$ cat src/rtl/gate_tester2.sv
// gate_tester2 -- on-board self-test sequencer for a 2-input combinational gate.
//
// On an accepted start the block drives the gate inputs through 00, 01, 10, 11.
// It holds each vector for SETTLE_CYCLES cycles and then spends one sample cycle
// capturing gate_y. After the fourth vector it reports the captured truth table,
// the per-vector mismatch mask against EXPECT, and a pass flag.
//
// Parameters
//   SETTLE_CYCLES : cycles each vector is driven before sampling (1..255)
//   EXPECT        : expected gate output per vector, bit index {a,b}
//
// Ports
//   clk      in   rising-edge clock
//   reset_n  in   synchronous active-low reset
//   start    in   run request, sampled only while idle
//   gate_a   out  registered drive to gate input a
//   gate_b   out  registered drive to gate input b
//   gate_y   in   gate output under test
//   busy     out  high while vectors are being applied/sampled
//   done     out  one-cycle pulse at the end of a run
//   pass     out  last completed run had no mismatches
//   result   out  captured gate_y per vector, bit index {a,b}
//   err_mask out  result ^ EXPECT, accumulated per vector
module gate_tester2 #(
  parameter int unsigned SETTLE_CYCLES = 4,
  parameter logic [3:0]  EXPECT        = 4'b1000
) (
  input  logic       clk,
  input  logic       reset_n,
  input  logic       start,
  output logic       gate_a,
  output logic       gate_b,
  input  logic       gate_y,
  output logic       busy,
  output logic       done,
  output logic       pass,
  output logic [3:0] result,
  output logic [3:0] err_mask
);

  typedef enum logic [1:0] {
    IDLE,
    SETTLE,
    SAMPLE,
    DONE
  } state_t;

  localparam logic [7:0] CNT_LOAD = 8'(SETTLE_CYCLES - 1);

  state_t     state;
  logic [7:0] cnt;
  logic [1:0] vec;
  logic [3:0] err_upd;

  // Mismatch mask including the vector being sampled this cycle; lets pass be
  // registered on the same edge that captures the last vector.
  always_comb begin
    err_upd      = err_mask;
    err_upd[vec] = gate_y ^ EXPECT[vec];
  end

  always_ff @(posedge clk) begin
    if (!reset_n) begin
      state    <= IDLE;
      cnt      <= '0;
      vec      <= '0;
      gate_a   <= 1'b0;
      gate_b   <= 1'b0;
      busy     <= 1'b0;
      done     <= 1'b0;
      pass     <= 1'b0;
      result   <= '0;
      err_mask <= '0;
    end else begin
      case (state)
        IDLE: begin
          done <= 1'b0;
          if (start) begin
            state    <= SETTLE;
            vec      <= '0;
            gate_a   <= 1'b0;
            gate_b   <= 1'b0;
            cnt      <= CNT_LOAD;
            busy     <= 1'b1;
            pass     <= 1'b0;
            result   <= '0;
            err_mask <= '0;
          end
        end

        SETTLE: begin
          if (cnt == '0) begin
            state <= SAMPLE;
          end else begin
            cnt <= cnt - 8'd1;
          end
        end

        SAMPLE: begin
          result[vec] <= gate_y;
          err_mask    <= err_upd;
          if (vec == 2'd3) begin
            state  <= DONE;
            gate_a <= 1'b0;
            gate_b <= 1'b0;
            busy   <= 1'b0;
            done   <= 1'b1;
            pass   <= (err_upd == '0);
          end else begin
            state  <= SETTLE;
            vec    <= vec + 2'd1;
            // Drive the next vector, i.e. {a,b} = vec + 1.
            {gate_a, gate_b} <= vec + 2'd1;
            cnt    <= CNT_LOAD;
          end
        end

        DONE: begin
          state <= IDLE;
          done  <= 1'b0;
        end

        default: state <= IDLE;
      endcase
    end
  end

endmodule

$ cat config.mk
export PLATFORM = asap7
export DESIGN_NAME = gate_tester2
export DESIGN_NICKNAME = d
export VERILOG_FILES = /design/src/rtl/gate_tester2.sv
export SDC_FILE = /design/constraint.sdc
export NUM_CORES = 1
export LEC_CHECK = 0
export BUFFER_PORTS_ARGS = -buffer_cell BUFx2_ASAP7_75t_R
export CORE_MARGIN = 1
export CORE_UTILIZATION = 52
export CORNER = BC
export DETAILED_ROUTE_END_ITERATION = 16
export PLACE_DENSITY = 0.77
export SETUP_SLACK_MARGIN = 30.0
export SYNTH_ARGS = -nofsm -noshare
export SYNTH_HDL_FRONTEND = slang
export SYNTH_SLANG_ARGS = --single-unit
$ cat constraint.sdc
# times in ps, capacitances in fF
create_clock -name clk -period 195 [get_ports clk]
set_clock_uncertainty 5 [all_clocks]
set_input_delay 39 -clock clk [delete_from_list [all_inputs] [get_ports clk]]
set_output_delay 39 -clock clk [all_outputs]
set_load 2 [all_outputs]
== Yosys cells after proc, flatten, opt, wreduce, memory -nomap -nowiden ==
Cells that the tools add are included.
Storage, ports and cells
  register bits after elaboration: 25
  input port bits: 4
  output and inout bits: 13
  logic and storage cells: 70
Cells by class
  $add $sub $neg: 2
  order comparisons: 2
  eq/ne operators: 9
  mux-type cells: 32
  bitwise logic cells: 1
  reductions and logical operators: 14
Operators with widths (number)
  $mux 8: 3
  $pmux 8 s3: 1
  $pmux 4 s2: 2
  $mux 2: 5
  $ne 2x2->1 const B: 5
  $pmux 1 s2: 5
  $mux 1: 9
  $bwmux 4: 2
  $logic_not 8->1: 1
  $pmux 2 s4: 1
  $sub 8x1->8 const B: 1
  $eq 2x2->1 const B: 3
  $reduce_and 2->1: 3
  $reduce_and 3->1: 2
  $logic_not 4->1: 1
  $mux 4: 1
  $pmux 2 s2: 1
  $reduce_and 4->1: 1
  $reduce_bool 2->1: 2
  $lt 2x3->1 const B: 1
  $reduce_bool 3->1: 1
  $add 2x1->2 const B: 1
  $bmux 1 s2: 1
  $demux 1 s2: 1
  other kinds (6): 6

== Logic depth before layout (Yosys ltp) ==
Gate-level depths: netlist of the first run.
  depth in word-level cells: 8
  mapped depth: 6
  mapped depth without buffers: 4

== Least setup slack after synthesis of the first run ==
No wires, ideal clock.
  kind: reg2reg
  start: reg cnt[0]
  end: reg cnt[3]
  setup time: 10.1 ps
  arrival time: 183.6 ps
  required time: 179.9 ps
  path slack: -3.7 ps
  stages on the path, launching flop included: 6
  path buffers: 1
  period minus slack after synthesis: 198.7 ps
  cells stage by stage: DFFHQNx1 > AND3x1 > BUFx6f > AOI211x1 > AO21x1 > OA211x2
On the way
  word-level cells in the longest chain between the ends: 3
  elaborated cells on any way between the ends: 6
  classes of those cells: 1 x add/sub; 1 x eq/ne; 2 x mux; 2 x reduce/logical
Ends and longest elaborated chain
  start: declaration: line 51  | logic [7:0] cnt;
  start signal: assignment: line 95  | cnt <= cnt - 8'd1;
  $sub 8x1->8 / $logic_not 8->1 (equally long branches): line 95, 92
  $mux 8 / $ne 2x2->1 (equally long branches)
  $pmux 8 s3 / $reduce_and 4->1 (equally long branches)
Parallel ways exist; a longest one is shown, timed or not. The select of a mux whose other input is x is not followed.
A chain may end at the register's enable or synchronous reset.

== Worst setup path after layout of the first run ==
  start: reg cnt[6]
  end: reg cnt[5]
On the way
  word-level cells in the longest chain between the ends: 3
Ends and longest elaborated chain
  $logic_not 8->1: line 92  | if (cnt == '0) begin
  $ne 2x2->1 (no line)
  $reduce_and 4->1 (no line)
No other way between the ends.

==> summary.md, run 1 <==
| Metric | Value |
|---|---|
| Final GP Congestion | 0.480 |
| M3 routed WL | 157 um |
| Wire per inst | 1.50 um |
| Async S/R FF share, synth | 0 |
| Die X | 7.99 um |
| CP Max Fanout | 8 |
| Fmax | 5990 MHz |
| Switching pwr | 0.156 mW |
| Die height | 7.99 um |
| Vias in the first global route | 1,283 |
| Dominant cell type by area after synthesis | DFFHQNx1 |
| Core ar. | 33.7 um^2 |
| Synth top area share | 0.391 |
| RSZ-0062 raised after global routing | true |
| Most frequent cells after synthesis | DFFHQNx1 (25), INVx1 (23), OA21x2 (19), AOI21x1 (11), AND2x2 (9) |
| Highest routed metal layer | M5 |
| CTS tree | done |
| Clock slew at reported path FFs | 31 ps |
| Clk sinks | 25 |
| Vias | 1,391 |
| Post-Syn Area | 18.6 um^2 |
| Synth top area cells | DFFHQNx1 (39%), OA21x2 (10%), AOI21x1 (6.9%), INVx1 (5.4%), OA211x2 (4.4%) |
| Startpoint Class | flop |
| Layout Cells excl Fill | 225 |
| Worst hold path stage count | 2 |
| Comb power frac | 0.352 |
| Cell with the most instances after synthesis | DFFHQNx1 |
| Pre-Repair DR Iteration Count | 4 |
| Placed Cells | 205 |
| Grt ovf | 0 |
| M4 wire length | 30 um |
| Root Buffer | BUFx2 |
| Fin nets | 188 |
| CP Capture Type | flop |
| Ys flop type | DFFHQNx1 |
| Synth Instances | 147 |
| R2r setup slk | 28 ps |
| Inserted Clock Buffers | 3 |
| Final wirelength | 337 um |
| CP Cell Sequence | AND5x2 -> AOI211x1 -> BUFx3 -> OR3x1 -> AOI21x1 |
| Sequential share of power | 0.467 |
| Crit path capture | cnt[5]$_SDFFE_PN0P_ |
| # IOs | 17 |
| Clock network power share | 0.181 |
| Slew HR | 0.821 |
| DRT M2 WL | 141 um |
| DR iter-0 viols | 23 |
| Mean Syn Cell Area | 0.127 um^2 |
| First-pass GRT wire length | 563 um |
| Cell depth of the worst flop-to-flop path | 5 |
| Endpoints failing hold | 0 |
| CP required | 217 ps |
| Fillcell total | 172 |
| Worst hold path type | in -> reg |
| Post-Syn Nets | 151 |
| Quantity of I/O buffers inserted on ports | 16 |
| Crit-path slowest cell | DFFHQNx1 |
| Synth-to-layout area growth | 24.1% |
| Max-slew violations | 0 |
| Status | complete, no violations |
| Hpwl dp | 249 um |
| CP max stage delay | 45 ps |
| Int Power | 0.321 mW |
| Setup crit start | cnt[6]$_SDFFE_PN0P_ |
| Final setup fails | 0 |
| Cts hold-fix bufs | 0 |
| Pwr/cell area | 20,600 nW/um^2 |
| Final period util | 0.856 |
| Yosys synthesis warning count | 1 |
| GRT Util Overall | 0.0652 |
| Share of cells above drive strength 1 | 0.486 |
| Largest net degree at the start of global routing | 14 |
| Sw Share | 0.327 |
| Synth cell types | 24 |
| Initial Utilization | 0.554 |
| WS Path Type | reg -> reg |
| Slew @ Worst Pin | 57.2 ps |
| Max H-tree Level | 1 |
| Longest Clk Path Bufs | 2 |
| Clock Latency Late Sink | 37 ps |
| Critical register-to-register path startpoint | cnt[6]$_SDFFE_PN0P_ |
| Seq/Total Area, Yosys | 0.391 |
| Routed Antenna Nets | 0 |
| Pleak | 15.8 nW |
| DRC viols | 0 |
| Via density | 6.18 |
| Final hold slack | 16.6 ps |
| RR Endpoint | cnt[5]$_SDFFE_PN0P_ |
| Die Area | 63.8 um^2 |
| Reported max-cap violation count | 0 |
| Cell count along the critical path | 5 |
| Fin crit period | 167 ps |
| Max rail drop VDD | 4.47 mV |
| Seq cells post-synth | 25 |
| ANT cells | 0 |
| Placement row count | 21 |
| Critical Path AT | 189 ps |
| Worst Path Buf+Inv | 1 |
| Cell family with most CP delay | simple AND/OR/NAND/NOR gates |
==> how the worst min path moves through the flow <==
| stage | from | end | slack, ps |
|---|---|---|---|
| detailed placement | cnt[0]$_SDFFE_PN0P_ | cnt[0]$_SDFFE_PN0P_ | 41 |
| global route | reset_n | result[0]$_SDFFE_PN0P_ | 16 |
| floorplan | cnt[0]$_SDFFE_PN0P_ | cnt[0]$_SDFFE_PN0P_ | 39 |
| CTS | reset_n | state[0]$_SDFFE_PN0P_ | 16 |
| finish | reset_n | state[0]$_SDFFE_PN0P_ | 17 |
| global placement | result[2]$_SDFFE_PN0P_ | result[2]$_SDFFE_PN0P_ | 40 |
==> worst register-to-register path, stage by stage (launching register included) <==
cell and delay [ps]:
DFFHQNx1 45, AND5x2 32, AOI211x1 16, BUFx3 24, OR3x1 24, AOI21x1 10
==> repair_timing <==
| action | 4_1_cts | 5_1_grt |
|---|---|---|
| resized for setup | 3 | 2 |
| setup buffers | 9 | 7 |
| gates cloned | 0 | 0 |
| endpoints found under the setup margin | 7 | 7 |
| hold endpoints to repair | 0 | 0 |
| pin swaps | 6 | 4 |
==> flip-flops by register name (all words and copies together) (netlist names) <==
name / count
gate_a: 1
cnt: 8
pass: 1
vec: 2
state: 2
result: 4
err_mask: 4
done: 1
gate_b: 1
busy: 1
==> kinds of logic (layout without fill, tap and decap cells) <==
group | count (synthesis) | after routing | share of synthesized area
compound gates | 54 | 54 | 0.324
simple gates | 36 | 36 | 0.188
buf+inv | 31 | 67 | 0.0891
flops | 25 | 25 | 0.391
xor+xnor | 1 | 1 | 0.00860
==> stage by stage <==
stage                     utilization  power (mW)  TNS [ps]  cell area (um^2)  worst slack, ps
final                           0.687       0.477         0              23.1             28.0
after global routing            0.687       0.488         0              23.1             22.2
after detailed placement        0.627       0.359         0              21.1             14.0
after CTS                       0.667       0.460         0              22.5             26.3
after floorplan                     -       0.345    -0.306              18.7           -0.153
after global placement          0.627       0.358         0              21.1             18.6
==> final cells by class <==
type	instances	area, um^2	area share
Timing Repair Buffer	40	3.27	0.141
Multi-Input combinational cell	91	9.99	0.432
Sequential cell	25	7.33	0.317
Clock buffer	4	0.292	0.0126
Tap cell	42	1.22	0.0529
Inverter	23	1.04	0.0447
==> power groups by stage <==
stage	clock network (mW)	logic (mW)	registers, mW
5_1_grt	0.0905	0.174	0.224
4_1_cts	0.0870	0.149	0.223
3_3_place_gp	0	0.125	0.233
6_report	0.0861	0.168	0.223
3_5_place_dp	0	0.126	0.233
2_1_floorplan	0	0.113	0.232
==> metal layers <==
metal,track usage,up-vias
M7,0,-
M6,0,0
M5,0.0179,0
M4,0.0222,12
M3,0.125,90
M2,0.153,710
M1,-,579
==> cells in the final DEF (no fill, tap or decap), types with 6 or more instances in the layout <==
master and instances:
AND2x2 8, AO21x1 7, AOI21x1 11, BUFx3 24
NAND2x1 6, OA211x2 7, DFFHQNx1 22, OA21x2 19
INVx1 22, BUFx2 20
No activity file was read; power rests on OpenSTA's default activity.
==> run 2, diff against run 1 <==
--- a/config.mk
+++ b/config.mk
@@ -10,6 +10,7 @@
 export CORE_UTILIZATION = 52
 export CORNER = BC
 export DETAILED_ROUTE_END_ITERATION = 16
+export MAX_ROUTING_LAYER = M5
 export PLACE_DENSITY = 0.77
 export SETUP_SLACK_MARGIN = 30.0
 export SYNTH_ARGS = -nofsm -noshare
==> run 2 against run 1 <==
Net effect: die area did not move; critical path depth did not move; sequential power barely moved; final cell count fell by 1.8%; clock-buffer cell count did not move; clock power rose by 36%; largest cell class unchanged; cell area fell by 2.0%; first-iteration DRC count rose to 3.0 times the previous value; via count rose by 1.7%; power rose by 3.7%; core utilization fell by 1.4 points.
==> summary.md, run 2 (same netlist as run 1, synthesis figures left out) <==
| Metric | Value |
|---|---|
| Largest net degree at the start of global routing | 15 (was 14) |
| Clk sinks | 25 (unchanged) |
| Setup_tns | 0 ps (unchanged) |
| Grt ovf | 0 (unchanged) |
| Final instance area | 22.7 um^2 (was 23.1 um^2) |
| CP Capture Type | flop (unchanged) |
| Clock Latency Late Sink | 37 ps (about the same) |
| Max H-tree Level | 1 (unchanged) |
| GRT Util Overall | 0.0889 (was 0.0652) |
| Fin crit period | 172 ps (was 167 ps) |
| Biggest register | cnt (unchanged) |
| Routed Antenna Nets | 0 (unchanged) |
| Max FFs per register | 8 (unchanged) |
| Inserted Clock Buffers | 3 (unchanged) |
| Most common library cell in the layout ignoring fill and taps | DFFHQNx1 (was BUFx3) |
| Dpl cell area | 21.1 um^2 (unchanged) |
| Fin nets | 184 (was 188) |
| DRC viols | 0 (unchanged) |
| Critical Path AT | 195 ps (was 189 ps) |
| Die X | 7.99 um (unchanged) |
| CP required | 218 ps (was 217 ps) |
| Endpoints failing hold | 0 (unchanged) |
| Quantity of I/O buffers inserted on ports | 16 (unchanged) |
| Die Area | 63.8 um^2 (unchanged) |
| CTS tree | done (unchanged) |
| WS Path Type | reg -> reg (unchanged) |
| # IOs | 17 (unchanged) |
| Die height | 7.99 um (unchanged) |
| Slew HR | 0.821 (about the same) |
| Max rail drop VDD | 4.84 mV (was 4.47 mV) |
| Final GP Congestion | 0.529 (was 0.480) |
| Placement row count | 21 (unchanged) |
| FF+latch area | 7.32 um^2 (was 7.33 um^2) |
| Most frequent cells in the layout | DFFHQNx1 (23), INVx1 (22), BUFx2 (20), OA21x2 (19), BUFx3 (19) (was BUFx3 (24), INVx1 (22), DFFHQNx1 (22), BUFx2 (20), OA21x2 (19)) |
| Fmax | 5830 MHz (was 5990 MHz) |
| Fillcell total | 182 (was 172) |
| Vias | 1,414 (was 1,391) |
| Initial Utilization | 0.554 (unchanged) |
| Top flop regs | cnt (8), err_mask (4), result (4) (unchanged) |
| Max-slew violations | 0 (unchanged) |
| Vias in the first global route | 1,354 (was 1,283) |
| Share of cells above drive strength 1 | 0.464 (was 0.486) |
| Wire per inst | 1.54 um (was 1.50 um) |
| Pleak | 15.2 nW (was 15.8 nW) |
| RSZ-0062 raised after global routing | true (unchanged) |
| DR iter-0 viols | 68 (was 23) |
| Pre-Repair DR Iteration Count | 2 (was 4) |
| Slew @ Worst Pin | 57.1 ps (was 57.2 ps) |
| Startpoint Class | flop (unchanged) |
| Synth-to-layout area growth | 21.6% (was 24.1%) |
| Status | complete, no violations (unchanged) |
| Root Buffer | BUFx2 (unchanged) |
| Via density | 6.40 (was 6.18) |
| Clock slew at reported path FFs | 32 ps (was 31 ps) |
| Final wirelength | 341 um (was 337 um) |
| Reported max-cap violation count | 0 (unchanged) |
| Worst hold path type | in -> reg (unchanged) |
| Layout Cells excl Fill | 221 (was 225) |
| First-pass GRT wire length | 579 um (was 563 um) |
| Final hold slack | 16.1 ps (was 16.6 ps) |
| Total power | 0.494 mW (was 0.477 mW) |
| Multi-input combinational cell area | 9.75 um^2 (was 9.99 um^2) |
| Final setup fails | 0 (unchanged) |
| ANT cells | 0 (unchanged) |
| Final period util | 0.880 (was 0.856) |
| Longest Clk Path Bufs | 2 (unchanged) |
| CP Max Fanout | 5 (was 8) |
| Placed Cells | 205 (unchanged) |
| Hpwl dp | 248 um (was 249 um) |
| Core ar. | 33.7 um^2 (unchanged) |
| Pwr/cell area | 21,800 nW/um^2 (was 20,600 nW/um^2) |
run 2: final timing paths:
path	from	end	slack [ps]	depth (start not counted)
setup / recovery	cnt[3]$_SDFFE_PN0P_	cnt[4]$_SDFFE_PN0P_	23	5
hold / removal	reset_n	result[0]$_SDFFE_PN0P_	16	2
setup reg to reg	cnt[3]$_SDFFE_PN0P_	cnt[4]$_SDFFE_PN0P_	23	5
hold reg to reg	result[2]$_SDFFE_PN0P_	result[2]$_SDFFE_PN0P_	44	2
run 2: power breakdown:
group          total [mW]  internal, mW  switching, mW  leakage, nW
registers           0.222         0.211         0.0108         4.18
logic               0.156        0.0715         0.0841         10.6
clock network       0.117        0.0560         0.0605        0.359
total               0.494         0.339          0.155         15.2
run 2: layout make-up:
| class | count | area share |
|---|---|---|
| multi-input cells | 91 | 0.430 |
| repair buffers | 36 | 0.128 |
| well taps | 42 | 0.0540 |
| inverters | 23 | 0.0450 |
| flip-flops and latches | 25 | 0.323 |
| clock buffers | 4 | 0.0199 |
run 2: timing repair:
item,in CTS,in global routing
pin swaps,3,4
setup buffers,10,1
gates cloned,1,0
gates resized for setup,0,1
setup endpoints to repair,7,6
hold buffers,0,0
run 2: per-stage QoR:
stage | worst slack [ps] | utilization
floorplan | -0.153 | -
global placement | 18.4 | 0.627
detailed placement | 15.2 | 0.627
CTS | 25.8 | 0.669
global route | 20.3 | 0.673
finish | 23.5 | 0.673
run 2: worst max-delay path, stage by stage (launching register included):
cell and delay, ps:
DFFHQNx1 52, AND5x2 29, AOI211x1 20, BUFx3 23, OR3x1 23, AOI21x1 9
run 2: layer usage:
layer,up-vias,wire length (um),track usage
M1,571,-,-
M7,-,0,-
M4,12,23,0.0152
M6,0,0,-
M2,756,146,0.155
M3,75,162,0.140
M5,0,9,0.0186
==> run 3, diff against run 2 <==
--- a/config.mk
+++ b/config.mk
@@ -6,13 +6,16 @@
 export NUM_CORES = 1
 export LEC_CHECK = 0
 export BUFFER_PORTS_ARGS = -buffer_cell BUFx2_ASAP7_75t_R
+export CELL_PAD_IN_SITES_DETAIL_PLACEMENT = 1
+export CELL_PAD_IN_SITES_GLOBAL_PLACEMENT = 2
 export CORE_MARGIN = 1
-export CORE_UTILIZATION = 52
+export CORE_UTILIZATION = 34
 export CORNER = BC
 export DETAILED_ROUTE_END_ITERATION = 16
 export MAX_ROUTING_LAYER = M5
-export PLACE_DENSITY = 0.77
+export PLACE_DENSITY_LB_ADDON = 0.1
 export SETUP_SLACK_MARGIN = 30.0
+export SKIP_LAST_GASP = 1
 export SYNTH_ARGS = -nofsm -noshare
 export SYNTH_HDL_FRONTEND = slang
 export SYNTH_SLANG_ARGS = --single-unit
==> run 3 against run 2 <==
Net effect: routed wire length increased by 20%; clock power decreased by 22%; core utilization decreased by 24 points; register-to-register slack about the same; non-clock buffer count increased by 1; global-route usage decreased by 1.1 points; sequential power about the same; final cell count increased by 5.9%; first-iteration DRC count decreased by 54%; sequential share of layout area decreased by 0.63 points; worst hold slack improved by 6.6 ps; fmax increased by 0.61%; critical endpoint is now cnt[5]$_SDFFE_PN0P_; highest routed layer unchanged.
==> summary.md, run 3 (same netlist as run 1, synthesis figures left out) <==
| Metric | Value |
|---|---|
| Pre-Repair DR Iteration Count | 2 (unchanged) |
| Sequential share of power | 0.470 (was 0.449) |
| RSZ-0062 raised after global routing | true (unchanged) |
| Int Power | 0.315 mW (was 0.339 mW) |
| Placed Cells | 218 (was 205) |
| Vias | 1,441 (was 1,414) |
| Max H-tree Level | 1 (unchanged) |
| Clock network power share | 0.191 (was 0.236) |
| Crit-path slowest cell | DFFHQNx1 (unchanged) |
| CP Capture Type | flop (unchanged) |
| Worst hold path type | in -> reg (unchanged) |
| Top flop regs | cnt (8), err_mask (4), result (4) (unchanged) |
| CP required | 219 ps (was 218 ps) |
| Startpoint Class | flop (unchanged) |
| Utilization after layout | 0.433 (was 0.673) |
| CTS tree | done (unchanged) |
| Layout Cells excl Fill | 234 (was 221) |
| Final wirelength | 409 um (was 341 um) |
| Most frequent cells in the layout | INVx1 (22), DFFHQNx1 (22), BUFx3 (21), BUFx2 (20), OA21x2 (19) (was DFFHQNx1 (23), INVx1 (22), BUFx2 (20), OA21x2 (19), BUFx3 (19)) |
| Vias in the first global route | 1,352 (was 1,354) |
| RR Endpoint | cnt[5]$_SDFFE_PN0P_ (was cnt[4]$_SDFFE_PN0P_) |
| Fmax | 5870 MHz (was 5830 MHz) |
| Hold path start | gate_y (was reset_n) |
| WS Path Type | reg -> reg (unchanged) |
| Hpwl dp | 298 um (was 248 um) |
| M3 routed WL | 201 um (was 162 um) |
| Die Area | 88.5 um^2 (was 63.8 um^2) |
| Endpoints failing hold | 0 (unchanged) |
| Max rail drop VDD | 3.53 mV (was 4.84 mV) |
| Switching pwr | 0.161 mW (was 0.155 mW) |
| Clk sinks | 25 (unchanged) |
| CP Cell Sequence | AND5x2 -> AOI211x1 -> BUFx3 -> OR3x1 -> AOI21x1 (unchanged) |
| Wire per inst | 1.75 um (was 1.54 um) |
| DRT M2 WL | 182 um (was 146 um) |
| M4 wire length | 14 um (was 23 um) |
| Final period util | 0.874 (was 0.880) |
| Biggest register | cnt (unchanged) |
| Inserted Clock Buffers | 3 (unchanged) |
| Root Buffer | BUFx2 (unchanged) |
| Fin nets | 185 (was 184) |
| Initial Utilization | 0.348 (was 0.554) |
| Pleak | 15.2 nW (about the same) |
| CP max stage delay | 53 ps (was 52 ps) |
| Clock slew at reported path FFs | 34 ps (was 32 ps) |
| First-pass GRT wire length | 664 um (was 579 um) |
| Die height | 9.41 um (was 7.99 um) |
| Quantity of I/O buffers inserted on ports | 16 (unchanged) |
| DRC viols | 0 (unchanged) |
| Final setup fails | 0 (unchanged) |
| Core ar. | 53.5 um^2 (was 33.7 um^2) |
| Hold endpoint | pass$_SDFFE_PN0P_ (was result[0]$_SDFFE_PN0P_) |
| CP Max Fanout | 6 (was 5) |
| # IOs | 17 (unchanged) |
| ANT cells | 0 (unchanged) |
| DR iter-0 viols | 31 (was 68) |
| Reported max-cap violation count | 0 (unchanged) |
| Synth-to-layout area growth | 24.2% (was 21.6%) |
| Grt ovf | 0 (unchanged) |
| Status | complete, no violations (unchanged) |
| Max FFs per register | 8 (unchanged) |
| Largest net degree at the start of global routing | 19 (was 15) |
| Pwr/cell area | 20,500 nW/um^2 (was 21,800 nW/um^2) |
| Final GP Congestion | 0.526 (was 0.529) |
| Longest Clk Path Bufs | 2 (unchanged) |
| R2r setup slk | 25 ps (was 23 ps) |
| Max-slew violations | 0 (unchanged) |
| Cts hold-fix bufs | 0 (unchanged) |
| Die X | 9.41 um (was 7.99 um) |
| GRT Util Overall | 0.0778 (was 0.0889) |
| Critical register-to-register path startpoint | cnt[4]$_SDFFE_PN0P_ (was cnt[3]$_SDFFE_PN0P_) |
| Via density | 6.16 (was 6.40) |
| Placement row count | 27 (was 21) |
| Share of cells above drive strength 1 | 0.478 (was 0.464) |
| Sw Share | 0.338 (was 0.315) |
| Slew @ Worst Pin | 54.8 ps (was 57.1 ps) |
| Clock Latency Late Sink | 38 ps (was 37 ps) |
| Routed Antenna Nets | 0 (unchanged) |
| Fin crit period | 170 ps (was 172 ps) |
| Critical Path AT | 195 ps (about the same) |
| Cell depth of the worst flop-to-flop path | 5 (unchanged) |
| Comb power frac | 0.339 (was 0.315) |
| Worst hold path stage count | 3 (was 2) |
| Slew HR | 0.829 (was 0.821) |
## run 3: cell types whose count changed in the layout (fill, tap and decap cells not counted), sizes merged
cell and change:
BUF +1
## run 3: area by class of cell
class | count | area, um^2
fill | 365 | 30.4
multi-input combinational | 91 | 9.93
sequential | 25 | 7.33
timing repair buffer | 37 | 3.00
tap | 54 | 1.57
inverter | 23 | 1.04
clock buffer | 4 | 0.292
## run 3: worst max-delay path by stage
stage | startpoint | slack [ps] | end
floorplan | cnt[0]$_SDFFE_PN0P_ | -0.2 | cnt[3]$_SDFFE_PN0P_
global placement | cnt[6]$_SDFFE_PN0P_ | 17 | cnt[3]$_SDFFE_PN0P_
detailed placement | cnt[6]$_SDFFE_PN0P_ | 12 | cnt[7]$_SDFFE_PN0P_
CTS | cnt[3]$_SDFFE_PN0P_ | 24 | cnt[6]$_SDFFE_PN0P_
global route | cnt[4]$_SDFFE_PN0P_ | 21 | cnt[5]$_SDFFE_PN0P_
finish | cnt[4]$_SDFFE_PN0P_ | 25 | cnt[5]$_SDFFE_PN0P_
## run 3: power groups by stage
stage	Clock (mW)	Sequential [mW]	Combinational [mW]
floorplan	0	0.232	0.113
global placement	0	0.233	0.131
detailed placement	0	0.233	0.132
CTS	0.0906	0.223	0.153
global route	0.0955	0.225	0.168
finish	0.0908	0.224	0.161
## run 3: stage by stage
step | instance area (um^2) | hold slack, ps | worst slack, ps | power (mW) | TNS (ps)
after floorplan | 18.7 | 38.9 | -0.153 | 0.345 | -0.306
after global placement | 21.6 | 41.0 | 16.9 | 0.364 | 0
after detailed placement | 21.6 | 40.7 | 11.8 | 0.366 | 0
after CTS | 22.7 | 22.6 | 24.4 | 0.466 | 0
after global routing | 23.2 | 21.8 | 20.9 | 0.489 | 0
final | 23.2 | 22.7 | 24.5 | 0.476 | 0
## run 3: per-layer routing
layer  GRT usage  vias up  share of wire
M1             -      573              -
M2         0.137      812           0.44
M3         0.119       43           0.49
M4        0.0135       13          0.034
M5        0.0200        0          0.024
M6             -        0              0
M7             -        -              0
## run 3: critical path: cells and delay by family (launching register included)
family                 cells  cell delay, ps
AO/OA/AOI/OAI              2              25
buffers and inverters      1              23
flip-flops                 1              53
AND/OR/NAND/NOR            2              55
## run 3: what timing repair did
| item | 4_1_cts | 5_1_grt |
|---|---|---|
| pin swaps | 6 | 4 |
| resized for setup | 2 | 2 |
| endpoints found under the hold margin | 0 | 0 |
| setup buffers | 9 | 3 |
| endpoints found under the setup margin | 8 | 9 |
